### config.mk
export PLATFORM = asap7
export DESIGN_NAME = id_stage
export DESIGN_NICKNAME = d
export VERILOG_FILES = /design/src/rtl/typePack.sv /design/src/rtl/id_decode.sv /design/src/rtl/id_stage.sv
export SDC_FILE = /design/constraint.sdc
export NUM_CORES = 1
export LEC_CHECK = 0
export CORE_MARGIN = 1
export CORE_UTILIZATION = 30
export CORNER = BC
export DETAILED_ROUTE_END_ITERATION = 8
export DONT_BUFFER_PORTS = 1
export GPL_TIMING_DRIVEN = 0
export SETUP_SLACK_MARGIN = 5.0
export SLEW_MARGIN = 20
export SYNTH_ARGS = -nofsm -noshare
export SYNTH_HDL_FRONTEND = slang
export SYNTH_SLANG_ARGS = --single-unit
### constraint.sdc
# times in ps, capacitances in fF
create_clock -name clk -period 390 [get_ports clk]
set_clock_uncertainty 5 [all_clocks]
set_input_delay 58.5 -clock clk [delete_from_list [all_inputs] [get_ports clk]]
set_output_delay 58.5 -clock clk [all_outputs]
set_load 2 [all_outputs]
### src/rtl/typePack.sv
// Shared RV32I encoding types: opcodes, funct3 codes, instruction formats
// and the immediate-format selector used by the decode stage.
package typePack;

    localparam int unsigned ILEN = 32;

    typedef enum logic [6:0] {
        OPC_LUI    = 7'b0110111,
        OPC_AUIPC  = 7'b0010111,
        OPC_JAL    = 7'b1101111,
        OPC_JALR   = 7'b1100111,
        OPC_BRANCH = 7'b1100011,
        OPC_L      = 7'b0000011,
        OPC_S      = 7'b0100011,
        OPC_IMM    = 7'b0010011,
        OPC_OP     = 7'b0110011
    } opcode_e;

    typedef enum logic [2:0] {
        F3_BEQ  = 3'b000,
        F3_BNE  = 3'b001,
        F3_BLT  = 3'b100,
        F3_BGE  = 3'b101,
        F3_BLTU = 3'b110,
        F3_BGEU = 3'b111
    } branch_f3_e;

    typedef enum logic [2:0] {
        F3_LB  = 3'b000,
        F3_LH  = 3'b001,
        F3_LW  = 3'b010,
        F3_LBU = 3'b100,
        F3_LHU = 3'b101
    } load_f3_e;

    typedef enum logic [2:0] {
        F3_SB = 3'b000,
        F3_SH = 3'b001,
        F3_SW = 3'b010
    } store_f3_e;

    typedef enum logic [2:0] {
        F3_ADD  = 3'b000,
        F3_SLL  = 3'b001,
        F3_SLT  = 3'b010,
        F3_SLTU = 3'b011,
        F3_XOR  = 3'b100,
        F3_SRL  = 3'b101,
        F3_OR   = 3'b110,
        F3_AND  = 3'b111
    } alu_f3_e;

    // funct7 marking SUB / SRA (and SRAI in imm[11:5])
    localparam logic [6:0] ASUB = 7'b0100000;

    typedef enum logic [2:0] {
        IMM_I,
        IMM_S,
        IMM_B,
        IMM_U,
        IMM_J,
        IMM_NONE
    } imm_fmt_e;

    typedef struct packed {
        logic [6:0] funct7;
        logic [4:0] rs2;
        logic [4:0] rs1;
        logic [2:0] funct3;
        logic [4:0] rd;
        opcode_e    opcode;
    } r_type_t;

    typedef struct packed {
        logic [11:0] imm11_0;
        logic [4:0]  rs1;
        logic [2:0]  funct3;
        logic [4:0]  rd;
        opcode_e     opcode;
    } i_type_t;

    typedef struct packed {
        logic [6:0] imm11_5;
        logic [4:0] rs2;
        logic [4:0] rs1;
        logic [2:0] funct3;
        logic [4:0] imm4_0;
        opcode_e    opcode;
    } s_type_t;

    typedef struct packed {
        logic       imm12;
        logic [5:0] imm10_5;
        logic [4:0] rs2;
        logic [4:0] rs1;
        logic [2:0] funct3;
        logic [3:0] imm4_1;
        logic       imm11;
        opcode_e    opcode;
    } b_type_t;

    typedef struct packed {
        logic [19:0] imm31_12;
        logic [4:0]  rd;
        opcode_e     opcode;
    } u_type_t;

    typedef struct packed {
        logic       imm20;
        logic [9:0] imm10_1;
        logic       imm11;
        logic [7:0] imm19_12;
        logic [4:0] rd;
        opcode_e    opcode;
    } j_type_t;

    typedef union packed {
        r_type_t r;
        i_type_t i;
        s_type_t s;
        b_type_t b;
        u_type_t u;
        j_type_t j;
    } instruction_t;

endpackage

### src/rtl/id_decode.sv
// Combinational RV32I field/immediate decode with legality and
// register-write qualification.
module id_decode
    import typePack::*;
(
    input  instruction_t instr,
    output logic [6:0]   opcode_c,
    output logic [2:0]   funct3_c,
    output logic [6:0]   funct7_c,
    output logic [4:0]   rs1_c,
    output logic [4:0]   rs2_c,
    output logic [4:0]   rd_c,
    output logic [31:0]  imm_c,
    output logic         reg_write_c,
    output logic         illegal_c
);

    imm_fmt_e   fmt;
    logic       writes_rd;
    logic       uses_rs1;
    logic       uses_rs2;
    logic       uses_rd;
    logic [2:0] f3;
    logic [6:0] f7;

    assign f3 = instr.r.funct3;
    assign f7 = instr.r.funct7;

    // Per-opcode format, register usage and encoding legality
    always_comb begin
        fmt       = IMM_NONE;
        illegal_c = 1'b1;
        writes_rd = 1'b0;
        uses_rs1  = 1'b1;
        uses_rs2  = 1'b0;
        uses_rd   = 1'b1;
        case (instr.r.opcode)
            OPC_LUI, OPC_AUIPC: begin
                fmt       = IMM_U;
                illegal_c = 1'b0;
                writes_rd = 1'b1;
                uses_rs1  = 1'b0;
            end
            OPC_JAL: begin
                fmt       = IMM_J;
                illegal_c = 1'b0;
                writes_rd = 1'b1;
                uses_rs1  = 1'b0;
            end
            OPC_JALR: begin
                fmt       = IMM_I;
                illegal_c = (f3 != 3'b000);
                writes_rd = 1'b1;
            end
            OPC_BRANCH: begin
                fmt       = IMM_B;
                illegal_c = !(f3 inside {F3_BEQ, F3_BNE, F3_BLT, F3_BGE, F3_BLTU, F3_BGEU});
                uses_rs2  = 1'b1;
                uses_rd   = 1'b0;
            end
            OPC_L: begin
                fmt       = IMM_I;
                illegal_c = !(f3 inside {F3_LB, F3_LH, F3_LW, F3_LBU, F3_LHU});
                writes_rd = 1'b1;
            end
            OPC_S: begin
                fmt       = IMM_S;
                illegal_c = !(f3 inside {F3_SB, F3_SH, F3_SW});
                uses_rs2  = 1'b1;
                uses_rd   = 1'b0;
            end
            OPC_IMM: begin
                fmt       = IMM_I;
                illegal_c = ((f3 == F3_SLL) && (f7 != 7'b0000000)) ||
                            ((f3 == F3_SRL) && !((f7 == 7'b0000000) || (f7 == ASUB)));
                writes_rd = 1'b1;
            end
            OPC_OP: begin
                fmt       = IMM_NONE;
                illegal_c = !((f7 == 7'b0000000) ||
                              ((f7 == ASUB) && ((f3 == F3_ADD) || (f3 == F3_SRL))));
                writes_rd = 1'b1;
                uses_rs2  = 1'b1;
            end
            default: ;
        endcase
    end

    // Immediate assembly; illegal encodings carry no immediate
    always_comb begin
        imm_c = 32'd0;
        case (fmt)
            IMM_I: imm_c = {{20{instr.i.imm11_0[11]}}, instr.i.imm11_0};
            IMM_S: imm_c = {{20{instr.s.imm11_5[6]}}, instr.s.imm11_5, instr.s.imm4_0};
            IMM_B: imm_c = {{19{instr.b.imm12}}, instr.b.imm12, instr.b.imm11,
                            instr.b.imm10_5, instr.b.imm4_1, 1'b0};
            IMM_U: imm_c = {instr.u.imm31_12, 12'd0};
            IMM_J: imm_c = {{11{instr.j.imm20}}, instr.j.imm20, instr.j.imm19_12,
                            instr.j.imm11, instr.j.imm10_1, 1'b0};
            default: imm_c = 32'd0;
        endcase
        if (illegal_c) begin
            imm_c = 32'd0;
        end
    end

    assign opcode_c    = instr.r.opcode;
    assign funct3_c    = f3;
    assign funct7_c    = f7;
    assign rs1_c       = uses_rs1 ? instr.r.rs1 : 5'd0;
    assign rs2_c       = uses_rs2 ? instr.r.rs2 : 5'd0;
    assign rd_c        = uses_rd  ? instr.r.rd  : 5'd0;
    assign reg_write_c = !illegal_c && writes_rd && (instr.r.rd != 5'd0);

endmodule

### src/rtl/id_stage.sv
// Single-entry registered decode stage: valid/ready handshake toward fetch
// and execute, flush-priority discard, decoded fields held in registers.
module id_stage
    import typePack::*;
#(
    parameter int unsigned XLEN = 32
) (
    input  logic            clk,
    input  logic            rst,
    input  logic            if_valid,
    output logic            if_ready,
    input  logic [31:0]     if_instr,
    input  logic [XLEN-1:0] if_pc,
    input  logic            flush,
    output logic            id_valid,
    input  logic            id_ready,
    output logic [XLEN-1:0] id_pc,
    output logic [6:0]      id_opcode,
    output logic [2:0]      id_funct3,
    output logic [6:0]      id_funct7,
    output logic [4:0]      id_rs1,
    output logic [4:0]      id_rs2,
    output logic [4:0]      id_rd,
    output logic [31:0]     id_imm,
    output logic            id_reg_write,
    output logic            id_illegal
);

    instruction_t instr;
    logic [6:0]   dec_opcode;
    logic [2:0]   dec_funct3;
    logic [6:0]   dec_funct7;
    logic [4:0]   dec_rs1;
    logic [4:0]   dec_rs2;
    logic [4:0]   dec_rd;
    logic [31:0]  dec_imm;
    logic         dec_reg_write;
    logic         dec_illegal;
    logic         load;
    logic         capture;
    logic         valid_d;

    assign instr = instruction_t'(if_instr);

    id_decode u_decode (
        .instr       (instr),
        .opcode_c    (dec_opcode),
        .funct3_c    (dec_funct3),
        .funct7_c    (dec_funct7),
        .rs1_c       (dec_rs1),
        .rs2_c       (dec_rs2),
        .rd_c        (dec_rd),
        .imm_c       (dec_imm),
        .reg_write_c (dec_reg_write),
        .illegal_c   (dec_illegal)
    );

    assign if_ready = !id_valid || id_ready;

    // Flush wins over both a new load and a drain
    always_comb begin
        load    = if_valid && if_ready;
        capture = load && !flush;
        valid_d = id_valid;
        if (flush) begin
            valid_d = 1'b0;
        end else if (load) begin
            valid_d = 1'b1;
        end else if (id_ready) begin
            valid_d = 1'b0;
        end
    end

    always_ff @(posedge clk or posedge rst) begin
        if (rst) begin
            id_valid     <= 1'b0;
            id_pc        <= '0;
            id_opcode    <= 7'd0;
            id_funct3    <= 3'd0;
            id_funct7    <= 7'd0;
            id_rs1       <= 5'd0;
            id_rs2       <= 5'd0;
            id_rd        <= 5'd0;
            id_imm       <= 32'd0;
            id_reg_write <= 1'b0;
            id_illegal   <= 1'b0;
        end else begin
            id_valid <= valid_d;
            if (capture) begin
                id_pc        <= if_pc;
                id_opcode    <= dec_opcode;
                id_funct3    <= dec_funct3;
                id_funct7    <= dec_funct7;
                id_rs1       <= dec_rs1;
                id_rs2       <= dec_rs2;
                id_rd        <= dec_rd;
                id_imm       <= dec_imm;
                id_reg_write <= dec_reg_write;
                id_illegal   <= dec_illegal;
            end
        end
    end

endmodule

==> summary.txt, run 1 <==
Pwr
  – Net Sw Frac: 0.3303
  – Cell Pwr Density: 9133 nW/um^2
  – Part of the power in combinational logic: 0.217
  – Share of total power in the clock network: 0.313
  – Cell internal pwr: 497.9 uW
  – Static leakage: 36.53 nW
  – Sequential share of power: 0.471
  – Maximum vdd ir drop: 2145 uV
  – Switching pwr: 245.6 uW
  – Post-route total power: 743.6 uW

Timing
  – Achievable Freq: 4.676 GHz
  – Number of max-slew violations in the final report: 0
  – Post-route fraction of the period consumed by the critical path: 0.5483
  – Setup WS post-layout: 176.2 ps
  – Min cycle time layout: 213.8 ps
  – Sum of negative setup slack: 0 ps
  – Number of setup violations in the final report: 0
  – Transition time at the pin with the least slew margin: 77.19 ps
  – Endpoints failing hold: 0
  – Worst hold slack across all endpoints: 3.246 ps
  – RSZ-0062 raised after global routing: no
  – Worst slew margin: 0.7588

Route
  – Length of routed M3 wiring: 812 um
  – Vias after detailed routing: 4999
  – Detailed-router iteration count before antenna repair: 4
  – Routed length on M2: 648 um
  – Remaining DRCs: 0
  – Mean number of vias per cell: 6.924
  – M4 routed wirelength: 310 um
  – Number of nets still failing antenna checks after routing: 0
  – Total detailed-routing wirelength: 1.858 mm
  – Initial DRC count: 105
  – Post-DR wirelength/cell: 2.573 um

Logic synthesis
  – Mapped Avg Cell Area: 0.1454 um^2
  – Library cells used by synthesis: 33
  – Synthesized flop and latch total: 99
  – Syn. warnings: 1
  – Post-Synthesis Cells: 488
  – Sequential cell area fraction in the yosys report: 0.5290
  – Cell area after synthesis: 70.95 um^2

Setup path
  – Data arrival time of the critical path: 244 ps
  – Worst path required time: 421 ps
  – Critical path peak fanout: 10
  – Library cell contributing the largest single delay on the critical path: DFFASRHQNx1_ASAP7_75t_R
  – Most frequent CP cell: BUFx2_ASAP7_75t_R
  – Startpoint Class: flip-flop
  – Critical path class: reg -> reg
  – Cells along the critical path: NOR2x1 > INVx1 > AND3x1 > BUFx2 > BUFx2 > OA21x2
  – Number of buffers and inverters on the critical path: 3
  – Maximum cell stage delay along the critical path: 47 ps
  – Family with the most delay on the worst path: buffers and inverters
  – Type of destination of the critical path: flip-flop

Cells and area
  – Area added between synthesis and finish: 14.76%
  – NumNets Final: 674
  – Share of post-route cells with drive strength above 1: 0.2557
  – Final Cell Area: 81.41 um^2
  – Final core utilization: 0.3511
  – Filler cells: 1069
  – Filler-free cell count of the finished design: 722
  – # diodes: 0

CTS
  – Source-to-sink clock delay at the later pin of the worst-skew pair: 49 ps
  – H-tree depth: 3
  – Clock buffers created by TritonCTS: 9
  – Clock tree from TritonCTS: done
  – Maximum root-to-sink buffer count: 2
  – Post-CTS sizing: 0
  – Post-CTS clock slew at the launch and capture registers of the worst setup and hold paths: 23 ps
  – Clk sink count: 99
  – Clk Tree Root Cell: BUFx4_ASAP7_75t_R

Die
  – Die outline width: 17.38 um
  – Full die area: 302.0 um^2
  – IO Count: 169
  – Height of the die: 17.38 um
  – Core area: 231.9 um^2
  – Num rows: 56
  – Initial Util: 0.3060

Worst hold path
  – Worst min-delay path class: in -> reg

Placement
  – Placer's final routability congestion estimate: 0.5837
  – Placed cell areas: 79.17 um^2
  – Cell Count Post-Placement: 700
  – Number of I/O port buffers: 0
  – Detailed placer's ending HPWL: 1.439 mm
  – Pre-CTS setup slack: 155.4 ps

GRT
  – Leftover overflow at the end of global routing: 0
  – Gr usage total: 0.07350
  – Largest net degree at the start of global routing: 48
  – First-pass GRT wire length: 2.724 mm
  – Vias in the first global route: 4582

Run status
  – Outcome: finished, final reports clean

Flow run
  – Max_cap viols: 0
cells by family (layout without fill, tap and decap cells):
group / after synthesis / count (layout) / synth area share
xor+xnor: 1 / 1 / 0.002261
flops: 99 / 99 / 0.5290
other cells: 1 / 99 / 0.0006165
buf+inv: 151 / 175 / 0.1065
compound gates: 143 / 143 / 0.2363
simple gates: 93 / 93 / 0.1254
registers in the layout (all words and copies together) (netlist names), 3 cells and up:
name	flops
id_rs1	5
id_funct3	3
id_rs2	5
id_rd	5
id_funct7	7
id_opcode	7
id_pc	32
id_imm	32
layout make-up:
class | instances | area, um^2 | share of cell area
tie | 99 | 4.330 | 0.05319
inverter | 123 | 5.409 | 0.06644
clock inverter | 3 | 0.2333 | 0.002865
sequential | 99 | 37.53 | 0.4610
timing repair buffer | 8 | 1.079 | 0.01325
tap | 112 | 3.266 | 0.04011
buffer | 28 | 2.172 | 0.02668
clock buffer | 13 | 1.575 | 0.01934
multi-input combinational | 237 | 25.82 | 0.3172
timing repair:
item / CTS / global route
setup endpoints to repair: 0 / 0
hold buffers: 2 / 4
setup buffers: 0 / 0
endpoints found under the hold margin: 12 / 4
worst reg2reg max path, stage by stage, from the launching register on:
cell and delay, ps:
DFFASRHQNx1_ASAP7_75t_R 47, NOR2x1_ASAP7_75t_R 16, INVx1_ASAP7_75t_R 16, AND3x1_ASAP7_75t_R 28, BUFx2_ASAP7_75t_R 31, BUFx2_ASAP7_75t_R 34
OA21x2_ASAP7_75t_R 23
final timing paths:
path,cells after the start,endpoint,from,slack [ps]
worst max-delay path,6,id_pc[0],id_valid,176
worst min-delay path,1,id_imm[10],if_instr[30],3
worst max register to register,6,id_pc[0],id_valid,176
worst min register to register,1,id_rs1[0],id_rs1[0],34
max in group asynchronous,4,id_imm[6],rst,290
min in group asynchronous,2,id_pc[17],rst,5
placed cells by master (no fill, tap or decap), drive strengths merged:
cell,count
AO33,1
DFFASRHQN,99
AOI21,3
AND3,10
BUF,49
OAI22,16
AO22,36
NAND2,22
INV,126
AO32,11
AND4,5
XOR2,1
AO21,17
OR5,1
OA211,2
AND5,4
NOR2,4
OR3,3
OAI21,2
OA31,2
AND2,5
NAND3,2
TIEHI,99
OA21,52
AO211,1
OR4,2
OR2,35
power by group through the flow:
stage | Clock, mW | Sequential (mW) | Combinational (mW)
2_1_floorplan | 0 | 0.359 | 0.140
3_3_place_gp | 0 | 0.361 | 0.156
3_5_place_dp | 0 | 0.359 | 0.160
4_1_cts | 0.238 | 0.350 | 0.162
5_1_grt | 0.248 | 0.351 | 0.171
6_report | 0.232 | 0.350 | 0.161
cell usage after synthesis:
cell / n / share of area
INVx1_ASAP7_75t_R: 123 / 0.076
DFFASRHQNx1_ASAP7_75t_R: 99 / 0.53
OA21x2_ASAP7_75t_R: 52 / 0.075
AO22x1_ASAP7_75t_R: 36 / 0.067
OR2x2_ASAP7_75t_R: 35 / 0.043
BUFx2_ASAP7_75t_R: 23 / 0.024
NAND2x1_ASAP7_75t_R: 22 / 0.027
AO21x1_ASAP7_75t_R: 17 / 0.021
OAI22x1_ASAP7_75t_R: 16 / 0.033
AO32x1_ASAP7_75t_R: 11 / 0.018
AND3x1_ASAP7_75t_R: 9 / 0.011
AND2x2_ASAP7_75t_R: 5 / 0.0062
AND4x1_ASAP7_75t_R: 4 / 0.0058
BUFx3_ASAP7_75t_R: 4 / 0.0049
AND5x1_ASAP7_75t_R: 3 / 0.0049
AOI21x1_ASAP7_75t_R: 3 / 0.0049
NOR2x1_ASAP7_75t_R: 3 / 0.0037
OR3x1_ASAP7_75t_R: 3 / 0.0037
NAND3x1_ASAP7_75t_R: 2 / 0.0045
OA211x2_ASAP7_75t_R: 2 / 0.0033
OA31x2_ASAP7_75t_R: 2 / 0.0062
OAI21x1_ASAP7_75t_R: 2 / 0.0033
OR4x1_ASAP7_75t_R: 2 / 0.0029
AND3x4_ASAP7_75t_R: 1 / 0.0029
AND4x2_ASAP7_75t_R: 1 / 0.0016
AND5x2_ASAP7_75t_R: 1 / 0.0041
AO211x2_ASAP7_75t_R: 1 / 0.0033
AO33x2_ASAP7_75t_R: 1 / 0.0021
BUFx6f_ASAP7_75t_R: 1 / 0.0021
NOR2x2_ASAP7_75t_R: 1 / 0.0021
OR5x1_ASAP7_75t_R: 1 / 0.0016
TIEHIx1_ASAP7_75t_R: 1 / 0.00062
XOR2x2_ASAP7_75t_R: 1 / 0.0023
metal layers:
layer  vias up  GRT usage  share of wire
M1        1719          -              -
M2        2743     0.1610           0.35
M3         453     0.1359           0.44
M4          84    0.04437           0.17
M5           0    0.02228          0.046
M6           0          0              0
M7           -          0              0
(Power assumes the default switching activity.)
==> inputs of run 2 (changes only) <==
Clock period 390 ps to 213 ps, I/O delays scaled along.
==> summary.txt, run 2 (synthesis gave the netlist of run 1 again) <==
Flow run
  – Max_cap viols: 0 (unchanged)

Timing
  – Post-route fraction of the period consumed by the critical path: 0.9524 (+0.4041)
  – Sum of negative setup slack: 0 ps (unchanged)
  – Min cycle time layout: 202.9 ps (-10.99 ps)
  – RSZ-0062 raised after global routing: no
  – Endpoints failing hold: 0 (unchanged)
  – Transition time at the pin with the least slew margin: 84.90 ps (+7.707 ps)
  – Worst slew margin: 0.7347 (-0.02408)
  – Number of setup violations in the final report: 0 (unchanged)
  – Achievable Freq: 4.930 GHz (+5.4%)
  – Number of max-slew violations in the final report: 0 (unchanged)

Cells and area
  – Final core utilization: 0.3952 (+0.04414)
  – Largest regs: id_imm (32), id_pc (32)
  – NumNets Final: 812 (+20%)
  – Filler cells: 1079 (+0.94%)
  – Final Cell Area: 91.65 um^2 (+13%)
  – Most common cell after layout, fill and taps aside: BUFx2_ASAP7_75t_R
  – Area added between synthesis and finish: 29.18%
  – Share of post-route cells with drive strength above 1: 0.3944 (+0.1386)
  – # diodes: 0 (unchanged)
  – Most frequent cells in the layout: BUFx2_ASAP7_75t_R, INVx1_ASAP7_75t_R, DFFASRHQNx1_ASAP7_75t_R, TIEHIx1_ASAP7_75t_R, OA21x2_ASAP7_75t_R

Route
  – Routed length on M2: 703 um (+8.5%)
  – Initial DRC count: 78 (-26%)
  – Vias after detailed routing: 5591 (+12%)
  – Total detailed-routing wirelength: 2.022 mm (+8.8%)
  – Length of routed M3 wiring: 955 um (+18%)
  – Post-DR wirelength/cell: 2.351 um (-8.6%)
  – M4 routed wirelength: 288 um (-7.1%)
  – Number of nets still failing antenna checks after routing: 0 (unchanged)
  – Remaining DRCs: 0 (unchanged)
  – Mean number of vias per cell: 6.501 (-6.1%)
  – Detailed-router iteration count before antenna repair: 3 (-1)

Setup path
  – Maximum cell stage delay along the critical path: 48 ps (about the same)
  – Worst path required time: 244 ps (-177 ps)
  – Data arrival time of the critical path: 234 ps (-11 ps)
  – Stages on worst setup path: 6 (unchanged)
  – Type of destination of the critical path: flip-flop
  – Launch point of the critical path: id_valid
  – Number of buffers and inverters on the critical path: 1 (-2)
  – Critical path class: reg -> reg
  – Critical path peak fanout: 10 (unchanged)
  – Startpoint of the most critical register-to-register path: id_valid
  – Library cell contributing the largest single delay on the critical path: DFFASRHQNx1_ASAP7_75t_R
  – Register-to-register setup slack: 10 ps (-166 ps)
  – Family with the most delay on the worst path: simple AND/OR/NAND/NOR gates
  – Worst Reg2Reg Path Length in Cells: 6 (unchanged)
  – Startpoint Class: flip-flop
  – End of the worst register-to-register path: id_imm[27]
  – Cells along the critical path: NOR2x1 > OR3x2 > AOI21x1 > AND5x2 > BUFx3 > AO22x1
  – Crit path capture: id_imm[27]

Die
  – Die outline width: 17.38 um (unchanged)
  – Full die area: 302.0 um^2 (unchanged)
  – Initial Util: 0.3060 (unchanged)
  – Num rows: 56 (unchanged)
  – Core area: 231.9 um^2 (unchanged)
  – Height of the die: 17.38 um (unchanged)
  – IO Count: 169 (unchanged)

GRT
  – Vias in the first global route: 5079 (+11%)
  – First-pass GRT wire length: 2.987 mm (+9.7%)
  – Leftover overflow at the end of global routing: 0 (unchanged)
  – Gr usage total: 0.08003 (+0.006529)
  – Largest net degree at the start of global routing: 47 (-2.1%)

Placement
  – Placed cell areas: 79.17 um^2 (unchanged)
  – Number of I/O port buffers: 0 (unchanged)
  – Placer's final routability congestion estimate: 0.5653 (-3.2%)
  – Detailed placer's ending HPWL: 1.440 mm (about the same)

CTS
  – Clock buffers created by TritonCTS: 9 (unchanged)
  – Clock tree from TritonCTS: done
  – H-tree depth: 3 (unchanged)
  – Source-to-sink clock delay at the later pin of the worst-skew pair: 50 ps (about the same)
  – Maximum root-to-sink buffer count: 2 (unchanged)
  – Post-CTS clock slew at the launch and capture registers of the worst setup and hold paths: 23 ps (about the same)
  – Clk Tree Root Cell: BUFx4_ASAP7_75t_R
  – Number of post-CTS setup repair buffers: 0 (unchanged)
  – Clk sink count: 99 (unchanged)

Pwr
  – Post-route total power: 1.441 mW (+94%)
  – Cell Pwr Density: 15720 nW/um^2 (+72%)
  – Static leakage: 43.67 nW (+20%)
  – Maximum vdd ir drop: 4230 uV (+97%)

Worst hold path
  – Worst min-delay path class: in -> reg

Run status
  – Outcome: finished, final reports clean
-- run 2: what timing repair did --
item | CTS | global route
hold endpoints to repair | 124 | 6
cloned | 0 | 0
pin swaps | 0 | 0
endpoints found under the setup margin | 6 | 47
hold buffers | 138 | 6
gates resized for setup | 2 | 4
-- run 2: report_power, final --
part / total [mW] / switching, mW / internal, mW
clock: 0.444 / 0.239 / 0.204
combinational: 0.357 / 0.202 / 0.155
sequential: 0.641 / 0.0322 / 0.608
total: 1.44 / 0.473 / 0.968
-- run 2: layer usage --
layer,GRT usage,share of wire
M3,0.1564,0.47
M2,0.1762,0.35
M7,0,0
M4,0.03892,0.14
M5,0.02148,0.037
M6,0,0
-- run 2: cell type report --
cell class,instances,area (um^2),share of cell area
Tap cell,112,3.266,0.03563
Inverter,123,5.409,0.05902
Tie cell,99,4.330,0.04725
Sequential cell,99,37.53,0.4095
Buffer,28,2.245,0.02450
Clock buffer,14,1.706,0.01861
Multi-Input combinational cell,237,25.84,0.2819
Timing Repair Buffer,146,11.14,0.1215
Clock inverter,2,0.1895,0.002068
-- run 2: per-stage QoR --
| stage | setup slack, ps | hold WS, ps | instances |
|---|---|---|---|
| floorplan | 24.17 | 28.90 | 586 |
| global placement | 6.789 | 29.22 | 698 |
| detailed placement | 3.980 | 24.40 | 700 |
| CTS | 5.428 | 0.3576 | 854 |
| global route | 5.833 | 0.4328 | 860 |
| finish | 10.15 | 2.824 | 860 |
-- run 2: worst register-to-register path: stages, from the launching register on --
cell and delay (ps):
DFFASRHQNx1_ASAP7_75t_R 48, NOR2x1_ASAP7_75t_R 16, OR3x2_ASAP7_75t_R 30, AOI21x1_ASAP7_75t_R 15
AND5x2_ASAP7_75t_R 32, BUFx3_ASAP7_75t_R 21, AO22x1_ASAP7_75t_R 21
-- run 2: how the worst min path moves through the flow --
stage	start	slack, ps	cells past startpoint	end
after global placement	if_instr[23]	29	1	id_rs2[3]
after global routing	if_instr[13]	0.4	3	id_funct3[1]
after detailed placement	rst	24	1	id_pc[13]
after CTS	if_instr[24]	0.4	3	id_rs2[4]
final	if_instr[13]	3	3	id_funct3[1]
after floorplan	if_instr[31]	29	1	id_imm[31]
==> inputs of run 3 (changes only) <==
Settings changed: CORE_MARGIN 1 to 0.75.
Clock period 213 ps to 210 ps, I/O delays scaled along.
==> summary.txt, run 3 (synthesis gave the netlist of run 1 again) <==
CTS
  – Post-CTS clock slew at the launch and capture registers of the worst setup and hold paths: 23 ps (about the same)
  – H-tree depth: 3 (unchanged)
  – Number of post-CTS setup repair buffers: 0 (unchanged)
  – Maximum root-to-sink buffer count: 2 (unchanged)
  – Clock buffers created by TritonCTS: 9 (unchanged)
  – Source-to-sink clock delay at the later pin of the worst-skew pair: 49 ps (about the same)
  – Clock tree from TritonCTS: done
  – Clk sink count: 99 (unchanged)
  – Clk Tree Root Cell: BUFx4_ASAP7_75t_R

Cells and area
  – Area added between synthesis and finish: 29.66%
  – NumNets Final: 815 (+0.37%)
  – Largest regs: id_imm (32), id_pc (32)
  – Most frequent cells in the layout: BUFx2_ASAP7_75t_R, INVx1_ASAP7_75t_R, DFFASRHQNx1_ASAP7_75t_R, TIEHIx1_ASAP7_75t_R, OA21x2_ASAP7_75t_R
  – Share of post-route cells with drive strength above 1: 0.3968 (+0.002419)
  – # diodes: 0 (unchanged)
  – Most common cell after layout, fill and taps aside: BUFx2_ASAP7_75t_R
  – Filler cells: 1052 (-2.5%)

GRT
  – First-pass GRT wire length: 2.941 mm (-1.5%)
  – Vias in the first global route: 5228 (+2.9%)
  – Leftover overflow at the end of global routing: 0 (unchanged)
  – Gr usage total: 0.08435 (+0.004316)
  – Largest net degree at the start of global routing: 41 (-13%)

Timing
  – Min cycle time layout: 200.5 ps (-2.333 ps)
  – Endpoints failing hold: 0 (unchanged)
  – Number of max-slew violations in the final report: 0 (unchanged)
  – Transition time at the pin with the least slew margin: 79.49 ps (-5.410 ps)
  – Achievable Freq: 4.987 GHz (+1.2%)
  – Worst slew margin: 0.7516 (+0.01691)
  – Number of setup violations in the final report: 0 (unchanged)
  – Post-route fraction of the period consumed by the critical path: 0.9549 (+0.002496)
  – RSZ-0062 raised after global routing: yes
  – Sum of negative setup slack: 0 ps (unchanged)
  – Worst hold slack across all endpoints: 2.000 ps (-0.8240 ps)

Setup path
  – Maximum cell stage delay along the critical path: 48 ps (about the same)
  – Startpoint Class: flip-flop
  – Data arrival time of the critical path: 231 ps (-2 ps)
  – Cells along the critical path: NOR2x1 > OR3x2 > AOI21x1 > AND5x2 > BUFx6f > AO32x1
  – Critical path peak fanout: 10 (unchanged)
  – Type of destination of the critical path: flip-flop
  – Family with the most delay on the worst path: simple AND/OR/NAND/NOR gates
  – Number of buffers and inverters on the critical path: 1 (unchanged)
  – Library cell contributing the largest single delay on the critical path: DFFASRHQNx1_ASAP7_75t_R
  – Worst path required time: 241 ps (-3 ps)
  – Critical path class: reg -> reg

Route
  – Post-DR wirelength/cell: 2.300 um (-2.2%)
  – Total detailed-routing wirelength: 1.985 mm (-1.8%)
  – Initial DRC count: 54 (-31%)
  – Remaining DRCs: 0 (unchanged)
  – Number of nets still failing antenna checks after routing: 0 (unchanged)
  – Vias after detailed routing: 5541 (-0.89%)
  – Mean number of vias per cell: 6.421 (-1.2%)
  – Detailed-router iteration count before antenna repair: 5 (+2)

Die
  – IO Count: 169 (unchanged)
  – Die outline width: 16.88 um (-2.9%)
  – Initial Util: 0.3060 (unchanged)
  – Full die area: 284.9 um^2 (-5.7%)
  – Height of the die: 16.88 um (-2.9%)
  – Core area: 231.9 um^2 (unchanged)
  – Num rows: 56 (unchanged)

Placement
  – Number of I/O port buffers: 0 (unchanged)
  – Detailed placer's ending HPWL: 1.396 mm (-3.0%)
  – Placer's final routability congestion estimate: 0.5630 (-0.41%)

Run status
  – Outcome: finished, final reports clean

Pwr
  – Post-route total power: 1.449 mW (+0.57%)
  – Static leakage: 43.67 nW (about the same)
  – Maximum vdd ir drop: 4368 uV (+3.2%)
  – Cell Pwr Density: 15760 nW/um^2 (+0.20%)

Worst hold path
  – Worst min-delay path class: in -> reg

Flow run
  – Max_cap viols: 0 (unchanged)
==> run 3: changes by cell type in the layout (fill, tap and decap cells not counted), sizes merged <==
cell  before  now
BUF      188  191
==> run 3: cell type report <==
type                            instances  area [um^2]  share of cell area
Inverter                              123        5.409             0.05880
Timing Repair Buffer                  149        11.36              0.1235
Multi-Input combinational cell        237        25.84              0.2809
Tap cell                              112        3.266             0.03550
Clock inverter                          2       0.1895            0.002061
Sequential cell                        99        37.53              0.4080
Clock buffer                           14        1.648             0.01791
Tie cell                               99        4.330             0.04708
Buffer                                 28        2.420             0.02631
==> run 3: final timing paths <==
check / slack, ps / from / to / cells past startpoint
worst max-delay path: 9 / id_valid / id_imm[8] / 6
worst min-delay path: 2 / if_instr[9] / id_imm[2] / 3
worst max register to register: 9 / id_valid / id_imm[8] / 6
worst min register to register: 34 / id_rs1[2] / id_rs1[2] / 1
max in group asynchronous: 132 / rst / id_funct3[0] / 6
min in group asynchronous: 13 / rst / id_pc[13] / 5
==> run 3: per-layer routing <==
metal	GRT usage	wire, um	vias up
M7	0	0	-
M6	0	0	0
M5	0.01825	67	0
M4	0.04195	272	83
M3	0.1742	946	419
M2	0.1786	699	3038
M1	-	-	2001
==> run 3: tightest hold or removal path, delay by kind of cell <==
| family | cells | cell delay, ps |
|---|---|---|
| buffers and inverters | 1 | 12 |
| AO/OA/AOI/OAI | 2 | 28 |
==> run 3: repair_timing <==
action,CTS,global route
pin swaps,0,1
setup endpoints to repair,28,68
gates cloned,0,0
gates resized for setup,3,10
hold buffers,142,5
endpoints found under the hold margin,121,5
==> run 3: report_power, final <==
group | switching [mW] | internal (mW) | total (mW)
Combinational | 0.205 | 0.159 | 0.364
Sequential | 0.0325 | 0.617 | 0.650
Clock | 0.239 | 0.197 | 0.436
Total | 0.476 | 0.973 | 1.45
==> run 3: through the flow <==
stage / setup slack (ps) / cell area, um^2 / utilization / instances
finish: 9.480 / 91.99 / 0.3967 / 863
floorplan: 21.62 / 75.25 / - / 586
global route: 3.713 / 91.99 / 0.3967 / 863
global placement: 3.665 / 78.51 / 0.3386 / 698
CTS: 5.828 / 91.40 / 0.3942 / 858
detailed placement: 2.112 / 79.17 / 0.3414 / 700
